$ cat src/rtl/arb16_pkg.sv
// Shared constants, FSM state type and rotate helpers for the 16-way
// round-robin arbiter.
package arb16_pkg;

    localparam int N    = 16;
    localparam int IDXW = 4;

    typedef enum logic {
        IDLE = 1'b0,
        BUSY = 1'b1
    } state_t;

    // A doubled vector turns the rotate into a plain shift plus a slice.
    function automatic logic [N-1:0] rotl16(input logic [N-1:0]    v,
                                            input logic [IDXW-1:0] s);
        logic [2*N-1:0] d;
        d = {v, v} << s;
        return d[2*N-1:N];
    endfunction

    function automatic logic [N-1:0] rotr16(input logic [N-1:0]    v,
                                            input logic [IDXW-1:0] s);
        logic [2*N-1:0] d;
        d = {v, v} >> s;
        return d[N-1:0];
    endfunction

endpackage

$ cat src/rtl/onehot16_to_idx.sv
// Combinational 16-bit one-hot to 4-bit binary encoder; zero input gives 0.
module onehot16_to_idx
    import arb16_pkg::*;
(
    input  logic [N-1:0]    onehot,
    output logic [IDXW-1:0] idx
);

    // NOTE: idx gets a default before the loop so no path leaves it unassigned
    // (otherwise a latch is inferred).
    always_comb begin
        idx = '0;
        for (int i = 0; i < N; i++) begin
            if (onehot[i]) idx = idx | IDXW'(i);
        end
    end

endmodule

$ cat src/rtl/rr_arb16_ctrl.sv
// 16-requester round-robin arbiter with registered one-hot grant and index.
// Define ARB_TIMEOUT_EN to add hold-time pre-emption after MAX_HOLD cycles.
module rr_arb16_ctrl #(
    parameter int N        = 16,
    parameter int IDXW     = 4,
    parameter int MAX_HOLD = 8
) (
    input  logic            clk,
    input  logic            rst_n,
    input  logic [N-1:0]    req,
    output logic [N-1:0]    gnt,
    output logic [IDXW-1:0] gnt_idx,
    output logic            gnt_vld,
    output logic            preempt
);
    import arb16_pkg::*;

    if (N != 16 || IDXW != 4 || MAX_HOLD < 1 || MAX_HOLD > 255) begin : g_bad_cfg
        $error("rr_arb16_ctrl: unsupported N/IDXW/MAX_HOLD");
    end

    state_t          state;
    logic [IDXW-1:0] ptr;
    logic            owner_hold;
    logic            timeout;
    logic            rearb;
    logic [IDXW-1:0] search_ptr;
    logic [N-1:0]    search_req;
    logic [N-1:0]    rot_req;
    logic [N-1:0]    rot_win;
    logic [N-1:0]    nxt_gnt;
    logic [IDXW-1:0] nxt_idx;

    assign owner_hold = (state == BUSY) && req[gnt_idx];
    assign rearb      = !owner_hold || timeout;

    // A leaving owner moves the pointer past itself before the search, so the
    // same edge can hand the slot on without an idle bubble.
    assign search_ptr = (state == BUSY) ? gnt_idx + IDXW'(1) : ptr;
    assign search_req = req & ~gnt;

    // Rotate so the pointer sits at bit 0, keep the lowest set bit, rotate back.
    assign rot_req = rotr16(search_req, search_ptr);
    assign rot_win = rot_req & (~rot_req + N'(1));
    assign nxt_gnt = rotl16(rot_win, search_ptr);

    onehot16_to_idx u_enc (
        .onehot (nxt_gnt),
        .idx    (nxt_idx)
    );

    // NOTE: sequential state uses non-blocking assignments so every register
    // samples the pre-edge values regardless of statement order.
    always_ff @(posedge clk or negedge rst_n) begin
        if (!rst_n) begin
            state   <= IDLE;
            ptr     <= '0;
            gnt     <= '0;
            gnt_idx <= '0;
            gnt_vld <= 1'b0;
        end else if (rearb) begin
            if (state == BUSY) ptr <= search_ptr;
            gnt     <= nxt_gnt;
            gnt_idx <= nxt_idx;
            gnt_vld <= |nxt_gnt;
            state   <= (|nxt_gnt) ? BUSY : IDLE;
        end
    end

`ifdef ARB_TIMEOUT_EN
    logic [7:0] hold_cnt;
    logic       others_wait;

    assign others_wait = |search_req;
    assign timeout     = owner_hold && others_wait && (hold_cnt == 8'(MAX_HOLD - 1));

    // The counter restarts on every (re)arbitration, including idle cycles.
    always_ff @(posedge clk or negedge rst_n) begin
        if (!rst_n) begin
            hold_cnt <= '0;
            preempt  <= 1'b0;
        end else begin
            preempt <= timeout;
            if (rearb) hold_cnt <= '0;
            else if (others_wait) hold_cnt <= hold_cnt + 8'd1;
        end
    end
`else
    assign timeout = 1'b0;
    assign preempt = 1'b0;
`endif

endmodule

$ cat config.mk
export PLATFORM = ihp-sg13g2
export DESIGN_NAME = rr_arb16_ctrl
export DESIGN_NICKNAME = d
export VERILOG_FILES = /design/src/rtl/arb16_pkg.sv /design/src/rtl/onehot16_to_idx.sv /design/src/rtl/rr_arb16_ctrl.sv
export SDC_FILE = /design/constraint.sdc
export NUM_CORES = 1
export LEC_CHECK = 0
export BUFFER_PORTS_ARGS = -buffer_cell sg13g2_buf_4
export CAP_MARGIN = 30
export CORE_AREA = 18 18 147 150
export CTS_CLUSTER_DIAMETER = 50
export DETAILED_ROUTE_END_ITERATION = 6
export DIE_AREA = 0 0 165 168
export MAX_ROUTING_LAYER = Metal4
export PLACE_DENSITY = 0.81
export SETUP_SLACK_MARGIN = 0.4
export SLEW_MARGIN = 5
export SYNTH_ARGS = -nofsm -noshare
export SYNTH_HDL_FRONTEND = slang
export SYNTH_HIERARCHICAL = 1
export SYNTH_SLANG_ARGS = --single-unit
$ cat constraint.sdc
create_clock -name clk -period 3.3 [get_ports clk]
set_clock_uncertainty 0.2 [all_clocks]
set_input_delay 0.165 -clock clk [delete_from_list [all_inputs] [get_ports clk]]
set_output_delay 0.165 -clock clk [all_outputs]
set_load 0.1 [all_outputs]
==> Word-level counts from Yosys, hierarchy flattened <==
Index checks and enable logic that the tools add are counted.
{ "op_classes": {"n_reduce_logical": 3, "n_bitwise": 5, "addsub": 2, "magnitude_cmp": 1, "shifts": 2, "n_mux": 19} }
{ "op_table": {"columns": ["operator", "count"], "rows": [
  ["$mux 4", 9],
  ["$and 16x16->16", 2],
  ["$not 16->16", 2],
  ["$shl 32x4->32", 1],
  ["$shr 32x4->16", 1],
  ["$add 16x1->16 const B", 1],
  ["$reduce_or 16->1", 1],
  ["$mux 3", 4],
  ["$lt 4x5->1 const B", 1],
  ["$add 4x1->4 const B", 1],
  ["$bmux 1 s4", 1],
  ["$mux 2", 2],
  ["$mux 1", 3],
  ["$reduce_and 2->1", 1],
  ["$logic_and 1x1->1", 1],
  ["$not 1->1", 1]
]} }
{ "totals": {"inputBits": 18, "output_inout_bits": 22, "regBits": 26} }

==> Depth between registers and ports, before layout <==
Gate-level depths: netlist of run 1.
{ "depth": {"depth_word": 22, "mapped_depth": 19, "depth_no_buf": 13} }

==> Cells and area by module <==
The synthesis of run 1 kept the hierarchy.
{ "by_module_without_submodules": {"columns": ["module", "area_per_inst_um2", "cells_per_inst", "n_inst"], "rows": [
  ["rr_arb16_ctrl", 8825.9, 602, 1],
  ["onehot16_to_idx", 152.4, 12, 1]
]} }

==> Least setup slack after synthesis of run 1 <==
Ideal clock, no wire load.
{ "synth_path": {"kind": "reg2reg", "startpoint": "register gnt_vld (netlist name)", "endpoint": "register gnt_idx[3]", "stages_incl_launch_ff": 19, "arrival_ns": 2.714, "required_ns": 2.979, "setup_time_ns": 0.121, "period_less_slack_ns": 3.035, "path_slack_ns": 0.265, "path_cell_list": "dfrbpq_1 > buf_4 > nor2b_1 > buf_2 > nor2_1 > buf_8 > buf_8 > buf_4 > buf_1 > mux4_1 > mux2_1 > a221oi_1 > a22oi_1 > nand2b_1 > a221oi_1 > a21o_1 > nor4_2 > nand3_1 > mux2_1"} }
{ "synth_lines": {"columns": ["element", "line_no", "source"], "rows": [
  ["to (signal assigned)", "rr_arb16_ctrl.sv:64", "gnt_idx <= nxt_idx;"],
  ["to (decl)", "rr_arb16_ctrl.sv:12", "output logic [IDXW-1:0] gnt_idx,"]
]} }

==> Final worst setup path of run 1 <==
{ "layout_path": {"startpoint": "register gnt_idx[0]", "endpoint": "register gnt_idx[1]"} }
{ "layout_between": {"elab_chain_len": 21} }
{ "layout_lines": {"columns": ["element", "line_no", "source"], "rows": [
  ["$add 4x1->4 *", "rr_arb16_ctrl.sv:39", "assign search_ptr = (state == BUSY) ? gnt_idx + IDXW'(1) : ptr;"],
  ["$mux 4 *", "rr_arb16_ctrl.sv:39", null],
  ["$shr 32x4->16", "arb16_pkg.sv:24", "d = {v, v} >> s;"],
  ["$not 16->16", "rr_arb16_ctrl.sv:44", "assign rot_win = rot_req & (~rot_req + N'(1));"],
  ["$add 16x1->16", "rr_arb16_ctrl.sv:44", null],
  ["$and 16x16->16", "rr_arb16_ctrl.sv:44", null],
  ["$shl 32x4->32 *", "arb16_pkg.sv:17", "d = {v, v} << s;"],
  ["net nxt_gnt[2]", "rr_arb16_ctrl.sv:31", "logic [N-1:0] nxt_gnt;"],
  ["$mux 2 * (2 in a row)", "onehot16_to_idx.sv:14", "if (onehot[i]) idx = idx | IDXW'(i);"],
  ["$mux 3 * (4 in a row)", "onehot16_to_idx.sv:14", null],
  ["$mux 4 * (8 in a row)", "onehot16_to_idx.sv:14", null],
  ["net nxt_idx[1]", "rr_arb16_ctrl.sv:32", "logic [IDXW-1:0] nxt_idx;"]
]} }
Mark *: on every way through the listed nets, which the timed path passes. The rest lies on a longest branch. The select of a mux whose other input is x is not followed.
A chain may end at the register's enable or synchronous reset.

==> key figures, run 1 <==
Layout
  • Commonest non-fill, non-tap cell in the layout: buf_1
  • Diode count: 0
  • Area grow syn2layout: 20.6%
  • Share of layout cells above drive strength 1: 19.1%
  • Nets: 801
  • Most frequent cells in the layout: buf_1 (140), nor2_1 (52), mux2_1 (52), buf_4 (52), mux4_1 (48)

Hold path
  • Hold Startpoint: ptr[3]$_DFFE_PN0P_
  • Worst hold endpoint: ptr[3]$_DFFE_PN0P_
  • HP Class: reg -> reg
  • Hold Path Stages: 2

Route
  • Routed via count: 6768
  • 1st-pass router iterations: 6
  • DRC Markers: 0
  • Drt via density: 8.63
  • Detailed Route Iter0 Violations: 934
  • WL/cell: 37.8 um
  • Routed WL: 29.6 mm
  • Routed Antenna Nets: 0

Yosys
  • Mux contribution to synthesized area: 33.7%
  • Syn nets: 632
  • Largest family of logic cells by synthesized area: multiplexers
  • Post-synthesis cell type count: 36
  • FF+latch count, synth: 25
  • Ys Warns: 4
  • Simple-gate portion of the synthesized area: 27.3%
  • Xor/xnor share of the synthesized area: 0.808%
  • Mean area per synthesized cell: 14.6 um2
  • Synthesized cell area: 8980 um2
  • Sequential area share after synthesis: 13.6%
  • Post-synthesis compound-gate area fraction: 15.7%
  • Post-Syn Instances: 614

Die
  • Core area: 16500 um2
  • Die Y: 168 um
  • Die area: 27700 um2
  • Number of I/O pins: 40
  • Row cnt: 34
  • Initial Utilization: 54.3%
  • Tap Count: 0
  • Die span in x: 165 um

Critical path
  • CP Cell Sequence: buf_8, xnor2_1, buf_2, nand2_2, buf_8, a221oi_1, buf_2, nor2_1, mux4_1, nand2b_1, nor4_2, buf_2, a22oi_1, buf_1, a221oi_1, a21o_1, nor4_2, nand3_1, mux2_1
  • CP Capture Type: register
  • Critical setup path kind: reg -> reg
  • Worst R2R Start: gnt_idx[0]$_DFFE_PN0N_
  • WP buf/inv: 6
  • Crit-path slowest cell: mux4_1
  • Reg2reg path depth: 19
  • WP data required: 3180 ps
  • Critical path startpoint category: register
  • Worst Path Arrival: 3000 ps
  • Critical path fanouts, max: 7
  • Family with the most delay on the worst path: buffers and inverters
  • R2r setup slk: 180 ps
  • Worst R2R End: gnt_idx[1]$_DFFE_PN0N_
  • Most frequent CP cell: buf_2
  • Slowest Stage Delay on Critical Path: 270 ps

STA
  • Final Setup Violations: 0
  • Rel. slew slack: 82.0%
  • Max-fanout violation count: 0
  • Minimum clock period: 3120 ps
  • Worst-Margin Slew: 452 ps
  • Final hold vios: 0
  • Total negative slack: 0 ps
  • RSZ-0062 raised after global routing: true
  • Crit share post-route: 94.4%
  • Max-slew violations: 0
  • FMAX: 321 MHz
  • Worst Slack Setup Final: 184 ps

CTS
  • Worst-path clk slew: 60 ps
  • CTS tree: done
  • CTS Root Cell: buf_4
  • Clock buffer count from CTS: 5
  • H-tree depth: 2
  • Clock tree buffer depth: 2
  • CTS Sinks: 25
  • Latest clock arrival within the worst-skew pair: 200 ps

Global route
  • First-pass GRT wire length: 39.0 mm
  • Vias in the first global route: 5480
  • Antenna violations before repair: 0
  • GR Util All Layers: 16.7%
  • Total grt overflow: 0
  • Largest net degree at the start of global routing: 9

Status
  • Outcome: completed

Placed design
  • Placement Setup Slack: 79.5 ps
  • Post-DP HPWL: 20.6 mm
  • RePlAce Congestion: 0.732
  • Number of port buffers: 38

Job
  • Max-Cap Viols: 0
==> through the flow <==
step,utilization (%),instance area [um2],hold WS (ps),std cells
2_1_floorplan,-,8980,62.0,614
3_3_place_gp,57.5,9500,88.1,669
3_5_place_dp,57.5,9500,104,669
4_1_cts,60.0,9920,119,701
5_1_grt,65.5,10800,152,784
6_report,65.5,10800,127,784
==> final cells by class <==
cell class,count,area (um2)
clock buffer,5,72.6
clock inverter,3,16.3
fill,750,5700
inverter,3,16.3
multi-input combinational,511,7110
sequential,25,1230
tie,1,7.26
timing repair buffer,236,2380
==> cell usage after synthesis, drive strengths merged <==
cell    number  area, um2
a21o        18        229
a21oi       29        269
a221oi      26        377
a22oi       30        325
and2         7       63.5
and3         6       76.2
and4         6       87.1
buf         74        769
dfrbpq      25       1220
inv          3       16.3
mux2        66       1200
mux4        48       1830
nand2       36        265
nand2b      23        209
nand3       25        227
nand3b       9        114
nand4        8       87.1
nor2        61        443
nor2b       22        200
nor3        37        336
nor4        16        229
o21ai       23        209
or2          5       45.4
or3          2       25.4
or4          3       43.5
tielo        1       7.26
xnor2        2       29.0
xor2         3       43.5
==> layer usage <==
layer	wire [um]	GRT usage (%)	up-vias
Metal4	5440	1.64	0
Metal1	-	-	2747
Metal2	12300	29.9	3162
Metal3	11900	18.1	859
Metal5	0	-	-
==> tightest hold or removal path, cell delays in order (launching register included) <==
cell      delay, ps
dfrbpq_1        200
nand2_1          40
o21ai_1          50
==> cell families after synthesis <==
| logic type | Yosys count |
|---|---|
| compound gates | 126 |
| flops | 25 |
| simple gates | 266 |
| mux | 114 |
| other cells | 1 |
| xor+xnor | 5 |
| buf+inv | 77 |
==> sequential cells by signal, indices dropped and copies added (netlist names) <==
signal and flops:
ptr 4, gnt_idx 4, gnt 16, gnt_vld 1
==> worst max-delay path by stage <==
stage	startpoint	end	slack (ps)	cells past startpoint
2_1_floorplan	gnt_idx[2]$_DFFE_PN0N_	gnt_idx[3]$_DFFE_PN0N_	430	16
3_3_place_gp	gnt_idx[1]$_DFFE_PN0N_	gnt_idx[3]$_DFFE_PN0N_	150	15
3_5_place_dp	gnt_idx[0]$_DFFE_PN0N_	gnt_idx[1]$_DFFE_PN0N_	80	15
4_1_cts	gnt_vld$_DFFE_PN0N_	gnt_idx[1]$_DFFE_PN0N_	380	18
5_1_grt	gnt_idx[0]$_DFFE_PN0N_	gnt_idx[1]$_DFFE_PN0N_	130	19
6_report	gnt_idx[0]$_DFFE_PN0N_	gnt_idx[1]$_DFFE_PN0N_	180	19
==> what timing repair did <==
action                                  4_1_cts  5_1_grt
resized for setup                            32       64
setup buffers                                23       83
hold endpoints to repair                      4        0
pin swaps                                    15       40
hold buffers                                  1        0
endpoints found under the setup margin       21       21
Power of run 1 is left out: the tool's default activity adds up to more than one toggle a clock period on the data nets, which glitch-free logic cannot reach.
==> run 2, diff against run 1 <==
--- a/config.mk
+++ b/config.mk
@@ -7,10 +7,10 @@
 export LEC_CHECK = 0
 export BUFFER_PORTS_ARGS = -buffer_cell sg13g2_buf_4
 export CAP_MARGIN = 30
-export CORE_AREA = 18 18 147 150
+export CORE_AREA = 18 18 116 192
 export CTS_CLUSTER_DIAMETER = 50
 export DETAILED_ROUTE_END_ITERATION = 6
-export DIE_AREA = 0 0 165 168
+export DIE_AREA = 0 0 134 210
 export MAX_ROUTING_LAYER = Metal4
 export PLACE_DENSITY = 0.81
 export SETUP_SLACK_MARGIN = 0.4
==> key figures, run 2 (same netlist as run 1, synthesis figures left out) <==
Status
  • Outcome: completed

Layout
  • Non-Filler Cell Area, Final: 11200 um2 (+3.0%)
  • Biggest regs: gnt (16), gnt_idx (4), ptr (4)
  • Nets: 827 (+3.2%)
  • Max reg flops: 16 (unchanged)
  • Filler cells: 702 (-6.4%)
  • Biggest register: gnt
  • Commonest non-fill, non-tap cell in the layout: buf_1
  • Share of layout cells above drive strength 1: 19.6% (+0.50 points)
  • Area grow syn2layout: 24.2%
  • Most frequent cells in the layout: buf_1 (160), mux2_1 (56), nor2_1 (55)
  • Util after Layout: 67.3% (+1.8 points)
  • Diode count: 0 (unchanged)

Critical path
  • WP data required: 3120 ps (-60 ps)
  • Family with the most delay on the worst path: compound AO/OA/AOI/OAI gates
  • CP Cell Sequence: buf_1, xnor2_1, buf_2, nand2_2, buf_1, buf_2, a22oi_1, nand4_1, o21ai_1, a22oi_1, nor4_2, buf_2, a22oi_1, buf_1, a221oi_1, a21o_1, nor4_2, nand3_1, mux2_1
  • Stages on the worst setup path: 19 (unchanged)
  • Critical setup path kind: reg -> reg
  • CP Capture Type: register
  • Slowest Stage Delay on Critical Path: 290 ps (+20 ps)
  • Worst R2R Start: gnt_idx[1]$_DFFE_PN0N_
  • WP buf/inv: 6 (unchanged)
  • Critical path fanouts, max: 6 (-1)
  • Worst Path Arrival: 3050 ps (+50 ps)
  • Reg2reg path depth: 19 (unchanged)
  • R2r setup slk: 80 ps (-110 ps)
  • Worst R2R End: gnt_idx[1]$_DFFE_PN0N_
  • Critical path startpoint category: register
  • Crit-path slowest cell: nand4_1

Hold path
  • Hold Path Stages: 2 (unchanged)
  • Worst hold endpoint: ptr[2]$_DFFE_PN0P_
  • Hold Startpoint: ptr[2]$_DFFE_PN0P_
  • HP Class: reg -> reg

STA
  • Crit share post-route: 97.7% (+3.3 points)
  • Rel. slew slack: 79.1% (-2.9 points)
  • Max-fanout violation count: 0 (unchanged)
  • Total negative slack: 0 ps (unchanged)
  • Worst-Margin Slew: 525 ps (+72.9 ps)
  • Max-slew violations: 0 (unchanged)
  • Minimum clock period: 3220 ps (+108 ps)
  • RSZ-0062 raised after global routing: true
  • Worst hold slack: 122 ps (-5.00 ps)
  • FMAX: 310 MHz (-3.4%)
  • Final Setup Violations: 0 (unchanged)
  • Final hold vios: 0 (unchanged)

Route
  • Routed WL: 33.8 mm (+14%)
  • Metal2 wire length: 13.8 mm (+13%)
  • Wire length on Metal3: 11.4 mm (-4.2%)
  • 1st-pass router iterations: 5 (-1)
  • Routed Antenna Nets: 0 (unchanged)
  • Routed via count: 7299 (+7.8%)
  • Metal4 wire length: 8.55 mm (+57%)
  • DRC Markers: 0 (unchanged)
  • WL/cell: 41.7 um (+10%)
  • Drt via density: 9.01 (+4.4%)
  • Detailed Route Iter0 Violations: 1258 (+35%)

CTS
  • Worst-path clk slew: 30 ps (-30 ps)
  • Clock buffer count from CTS: 5 (unchanged)
  • CTS Root Cell: buf_8
  • H-tree depth: 2 (unchanged)
  • CTS Sinks: 25 (unchanged)
  • Latest clock arrival within the worst-skew pair: 140 ps (-60 ps)
  • CTS tree: done
  • Clock tree buffer depth: 2 (unchanged)

Die
  • Die Y: 210 um (+25%)
  • Die area: 28100 um2 (+1.5%)
  • Row cnt: 45 (+32%)
  • Core area: 16600 um2 (+0.25%)
  • Tap Count: 0 (unchanged)
  • Number of I/O pins: 40 (unchanged)
  • Die span in x: 134 um (-19%)
  • Initial Utilization: 54.2% (-0.14 points)

Placed design
  • RePlAce Congestion: 0.713 (-2.7%)
  • Post-DP HPWL: 22.2 mm (+7.9%)
  • Placed instance area: 9570 um2 (+0.71%)
  • Number of port buffers: 38 (unchanged)

Global route
  • Vias in the first global route: 5816 (+6.1%)
  • Total grt overflow: 0 (unchanged)
  • First-pass GRT wire length: 41.7 mm (+6.9%)
  • Antenna violations before repair: 0 (unchanged)
  • GR Util All Layers: 18.2% (+1.5 points)
  • Largest net degree at the start of global routing: 9 (unchanged)

Job
  • Max-Cap Viols: 0 (unchanged)
-- run 2: layout make-up --
class	count	area [um2]	area share, %
multi-input combinational	511	7160	64.2
sequential	25	1230	11.0
inverter	3	16.3	0.146
clock buffer	5	118	1.06
tie	1	7.26	0.0651
clock inverter	3	16.3	0.146
timing repair buffer	262	2600	23.3
-- run 2: what timing repair did --
action	4_1_cts	5_1_grt
gates resized for setup	46	46
hold buffers	1	0
setup endpoints to repair	20	21
pin swaps	22	56
hold endpoints to repair	2	0
setup buffers	49	79
-- run 2: per-stage QoR --
| step | cells | setup WS, ps |
|---|---|---|
| 4_1_cts | 731 | 401 |
| 3_5_place_dp | 673 | 177 |
| 3_3_place_gp | 673 | 230 |
| 6_report | 810 | 76.1 |
| 2_1_floorplan | 614 | 428 |
| 5_1_grt | 810 | 12.0 |
-- run 2: per-layer routing --
metal	vias to the layer above	share of wire, %	track usage (%)
Metal5	-	0	-
Metal2	3361	41	34.0
Metal1	2807	-	-
Metal3	1131	34	15.0
Metal4	0	25	6.46
-- run 2: worst max-delay path by stage --
| stage | slack (ps) | start | to |
|---|---|---|---|
| 6_report | 80 | gnt_idx[1]$_DFFE_PN0N_ | gnt_idx[1]$_DFFE_PN0N_ |
| 5_1_grt | 10 | gnt_idx[0]$_DFFE_PN0N_ | gnt_idx[2]$_DFFE_PN0N_ |
| 4_1_cts | 400 | gnt_idx[1]$_DFFE_PN0N_ | gnt_idx[3]$_DFFE_PN0N_ |
| 3_5_place_dp | 180 | gnt_idx[1]$_DFFE_PN0N_ | gnt_idx[0]$_DFFE_PN0N_ |
| 3_3_place_gp | 230 | gnt_idx[1]$_DFFE_PN0N_ | gnt_idx[0]$_DFFE_PN0N_ |
| 2_1_floorplan | 430 | gnt_idx[2]$_DFFE_PN0N_ | gnt_idx[3]$_DFFE_PN0N_ |
-- run 2: tightest hold or removal path: stages, from the launching register on --
cell      delay [ps]
dfrbpq_1         200
nand2_1           40
o21ai_1           50
Power of run 2 is left out for the same reason.
==> run 3, diff against run 2 <==
--- a/config.mk
+++ b/config.mk
@@ -7,12 +7,12 @@
 export LEC_CHECK = 0
 export BUFFER_PORTS_ARGS = -buffer_cell sg13g2_buf_4
 export CAP_MARGIN = 30
-export CORE_AREA = 18 18 116 192
+export CORE_AREA = 18 18 126 209
 export CTS_CLUSTER_DIAMETER = 50
 export DETAILED_ROUTE_END_ITERATION = 6
-export DIE_AREA = 0 0 134 210
+export DIE_AREA = 0 0 144 227
 export MAX_ROUTING_LAYER = Metal4
-export PLACE_DENSITY = 0.81
+export PLACE_DENSITY = 0.6
 export SETUP_SLACK_MARGIN = 0.4
 export SLEW_MARGIN = 5
 export SYNTH_ARGS = -nofsm -noshare
==> key figures, run 3 (same netlist as run 1, synthesis figures left out) <==
Critical path
  • Most frequent CP cell: a221oi_1
  • WP data required: 3120 ps (about the same)
  • CP Cell Sequence: buf_8, inv_4, o21ai_1, buf_4, buf_2, a221oi_1, buf_2, nor3_2, a221oi_1, mux4_1, a221oi_1, o21ai_1, mux2_1, nor2_1, nand3_1, mux2_1
  • Slowest Stage Delay on Critical Path: 270 ps (-20 ps)
  • Crit-path slowest cell: mux4_1
  • Critical path startpoint category: register
  • Worst Path Arrival: 2790 ps (-260 ps)
  • CP Capture Type: register
  • Critical path fanouts, max: 6 (unchanged)
  • Critical setup path kind: reg -> reg

Route
  • Drt via density: 8.06 (-11%)
  • DRC Markers: 0 (unchanged)
  • WL/cell: 36.9 um (-12%)
  • Routed via count: 6347 (-13%)
  • Detailed Route Iter0 Violations: 791 (-37%)
  • Routed Antenna Nets: 0 (unchanged)
  • Routed WL: 29.0 mm (-14%)
  • 1st-pass router iterations: 4 (-1)

Die
  • Die area: 32700 um2 (+16%)
  • Number of I/O pins: 40 (unchanged)
  • Die Y: 227 um (+8.1%)
  • Core area: 20300 um2 (+23%)
  • Row cnt: 50 (+11%)
  • Initial Utilization: 44.2% (-10 points)
  • Tap Count: 0 (unchanged)
  • Die span in x: 144 um (+7.5%)

CTS
  • CTS tree: done
  • Clock tree buffer depth: 2 (unchanged)
  • Clock buffer count from CTS: 5 (unchanged)
  • Latest clock arrival within the worst-skew pair: 150 ps (about the same)
  • CTS Sinks: 25 (unchanged)
  • Worst-path clk slew: 40 ps (about the same)
  • CTS Root Cell: buf_8
  • H-tree depth: 2 (unchanged)

STA
  • Rel. slew slack: 84.2% (+5.1 points)
  • Worst-Margin Slew: 396 ps (-128 ps)
  • Max-fanout violation count: 0 (unchanged)
  • Crit share post-route: 89.9% (-7.8 points)
  • RSZ-0062 raised after global routing: true
  • Total negative slack: 0 ps (unchanged)
  • Minimum clock period: 2970 ps (-256 ps)
  • Final Setup Violations: 0 (unchanged)
  • Max-slew violations: 0 (unchanged)
  • FMAX: 337 MHz (+8.6%)
  • Final hold vios: 0 (unchanged)

Global route
  • Vias in the first global route: 5618 (-3.4%)
  • First-pass GRT wire length: 42.0 mm (+0.83%)
  • GR Util All Layers: 16.1% (-2.1 points)
  • Metal3 Use GR: 13.3% (-1.7 points)
  • Largest net degree at the start of global routing: 9 (unchanged)
  • Metal4 Use GR: 3.08% (-3.4 points)
  • GR peak layer: Metal2
  • Antenna violations before repair: 0 (unchanged)
  • Metal2 usage: 33.0% (-1.0 points)
  • Total grt overflow: 0 (unchanged)

Placed design
  • Number of port buffers: 38 (unchanged)
  • RePlAce Congestion: 0.691 (-3.0%)
  • Placed cell count: 678 (+0.74%)
  • Placed instance area: 9550 um2 (-0.15%)
  • Post-DP HPWL: 23.1 mm (+3.9%)

Job
  • Max-Cap Viols: 0 (unchanged)

Layout
  • Biggest register: gnt
  • Area occupied by registers: 1230 um2 (+0.15%)
  • Most frequent cells in the layout: buf_1 (134), nor2_1 (55), mux2_1 (53), buf_4 (53), mux4_1 (48)
  • Commonest non-fill, non-tap cell in the layout: buf_1
  • Max reg flops: 16 (unchanged)
  • Diode count: 0 (unchanged)
  • Multi-input gate area: 7140 um2 (-0.35%)
  • Nets: 804 (-2.8%)
  • Biggest regs: gnt (16), gnt_idx (4), ptr (4)
  • Area grow syn2layout: 22.2%
  • Fin cells: 787 (-2.8%)
  • Share of layout cells above drive strength 1: 20.7% (+1.1 points)
  • Filler cells: 1203 (+71%)
  • Non-Filler Cell Area, Final: 11000 um2 (-1.6%)

Status
  • Outcome: completed

Hold path
  • HP Class: in -> async
==> run 3: timing repair <==
| item | in CTS | in global routing |
|---|---|---|
| setup endpoints to repair | 21 | 21 |
| setup buffers | 54 | 47 |
| pin swaps | 24 | 36 |
| gates resized for setup | 40 | 56 |
| hold buffers | 0 | 0 |
==> run 3: critical path: cells and delay by family (launching register included) <==
family / cells / cell delay (ps)
muxes: 3 / 640
and+or+nand+nor: 3 / 400
AOI/OAI and AO/OA: 5 / 800
DFF: 1 / 250
buffers and inverters: 5 / 560
==> run 3: area by class of cell <==
class,count,share of cell area [%]
clock buffer,5,1.07
clock inverter,3,0.149
inverter,3,0.198
multi-input combinational,511,65.0
sequential,25,11.2
tie,1,0.0661
timing repair buffer,239,22.3
==> run 3: per-layer routing <==
metal	wire, um	vias up
Metal1	-	2768
Metal2	14100	3008
Metal3	9940	571
Metal4	5000	0
Metal5	0	-
==> run 3: worst paths after layout <==
check	start	endpoint	slack, ps	cells past startpoint
worst min-delay path	rst_n	gnt[3]$_DFFE_PN0N_	10	1
min in group clk	ptr[2]$_DFFE_PN0P_	ptr[2]$_DFFE_PN0P_	110	2
max in group asynchronous	rst_n	gnt[2]$_DFFE_PN0N_	2250	4
worst max register to register	gnt_vld$_DFFE_PN0N_	gnt_idx[2]$_DFFE_PN0N_	330	16
worst max-delay path	gnt_vld$_DFFE_PN0N_	gnt_idx[2]$_DFFE_PN0N_	330	16
worst min register to register	ptr[2]$_DFFE_PN0P_	ptr[2]$_DFFE_PN0P_	110	2
==> run 3: through the flow <==
step | setup WS [ps] | util [%] | hold WS [ps]
detailed placement | 16.9 | 47.0 | 95.6
floorplan | 428 | - | 62.0
CTS | 393 | 50.6 | 5.23
global route | 207 | 54.0 | 0.191
global placement | 63.7 | 47.0 | 91.9
finish | 332 | 54.0 | 13.1
Power of run 3 is left out for the same reason.
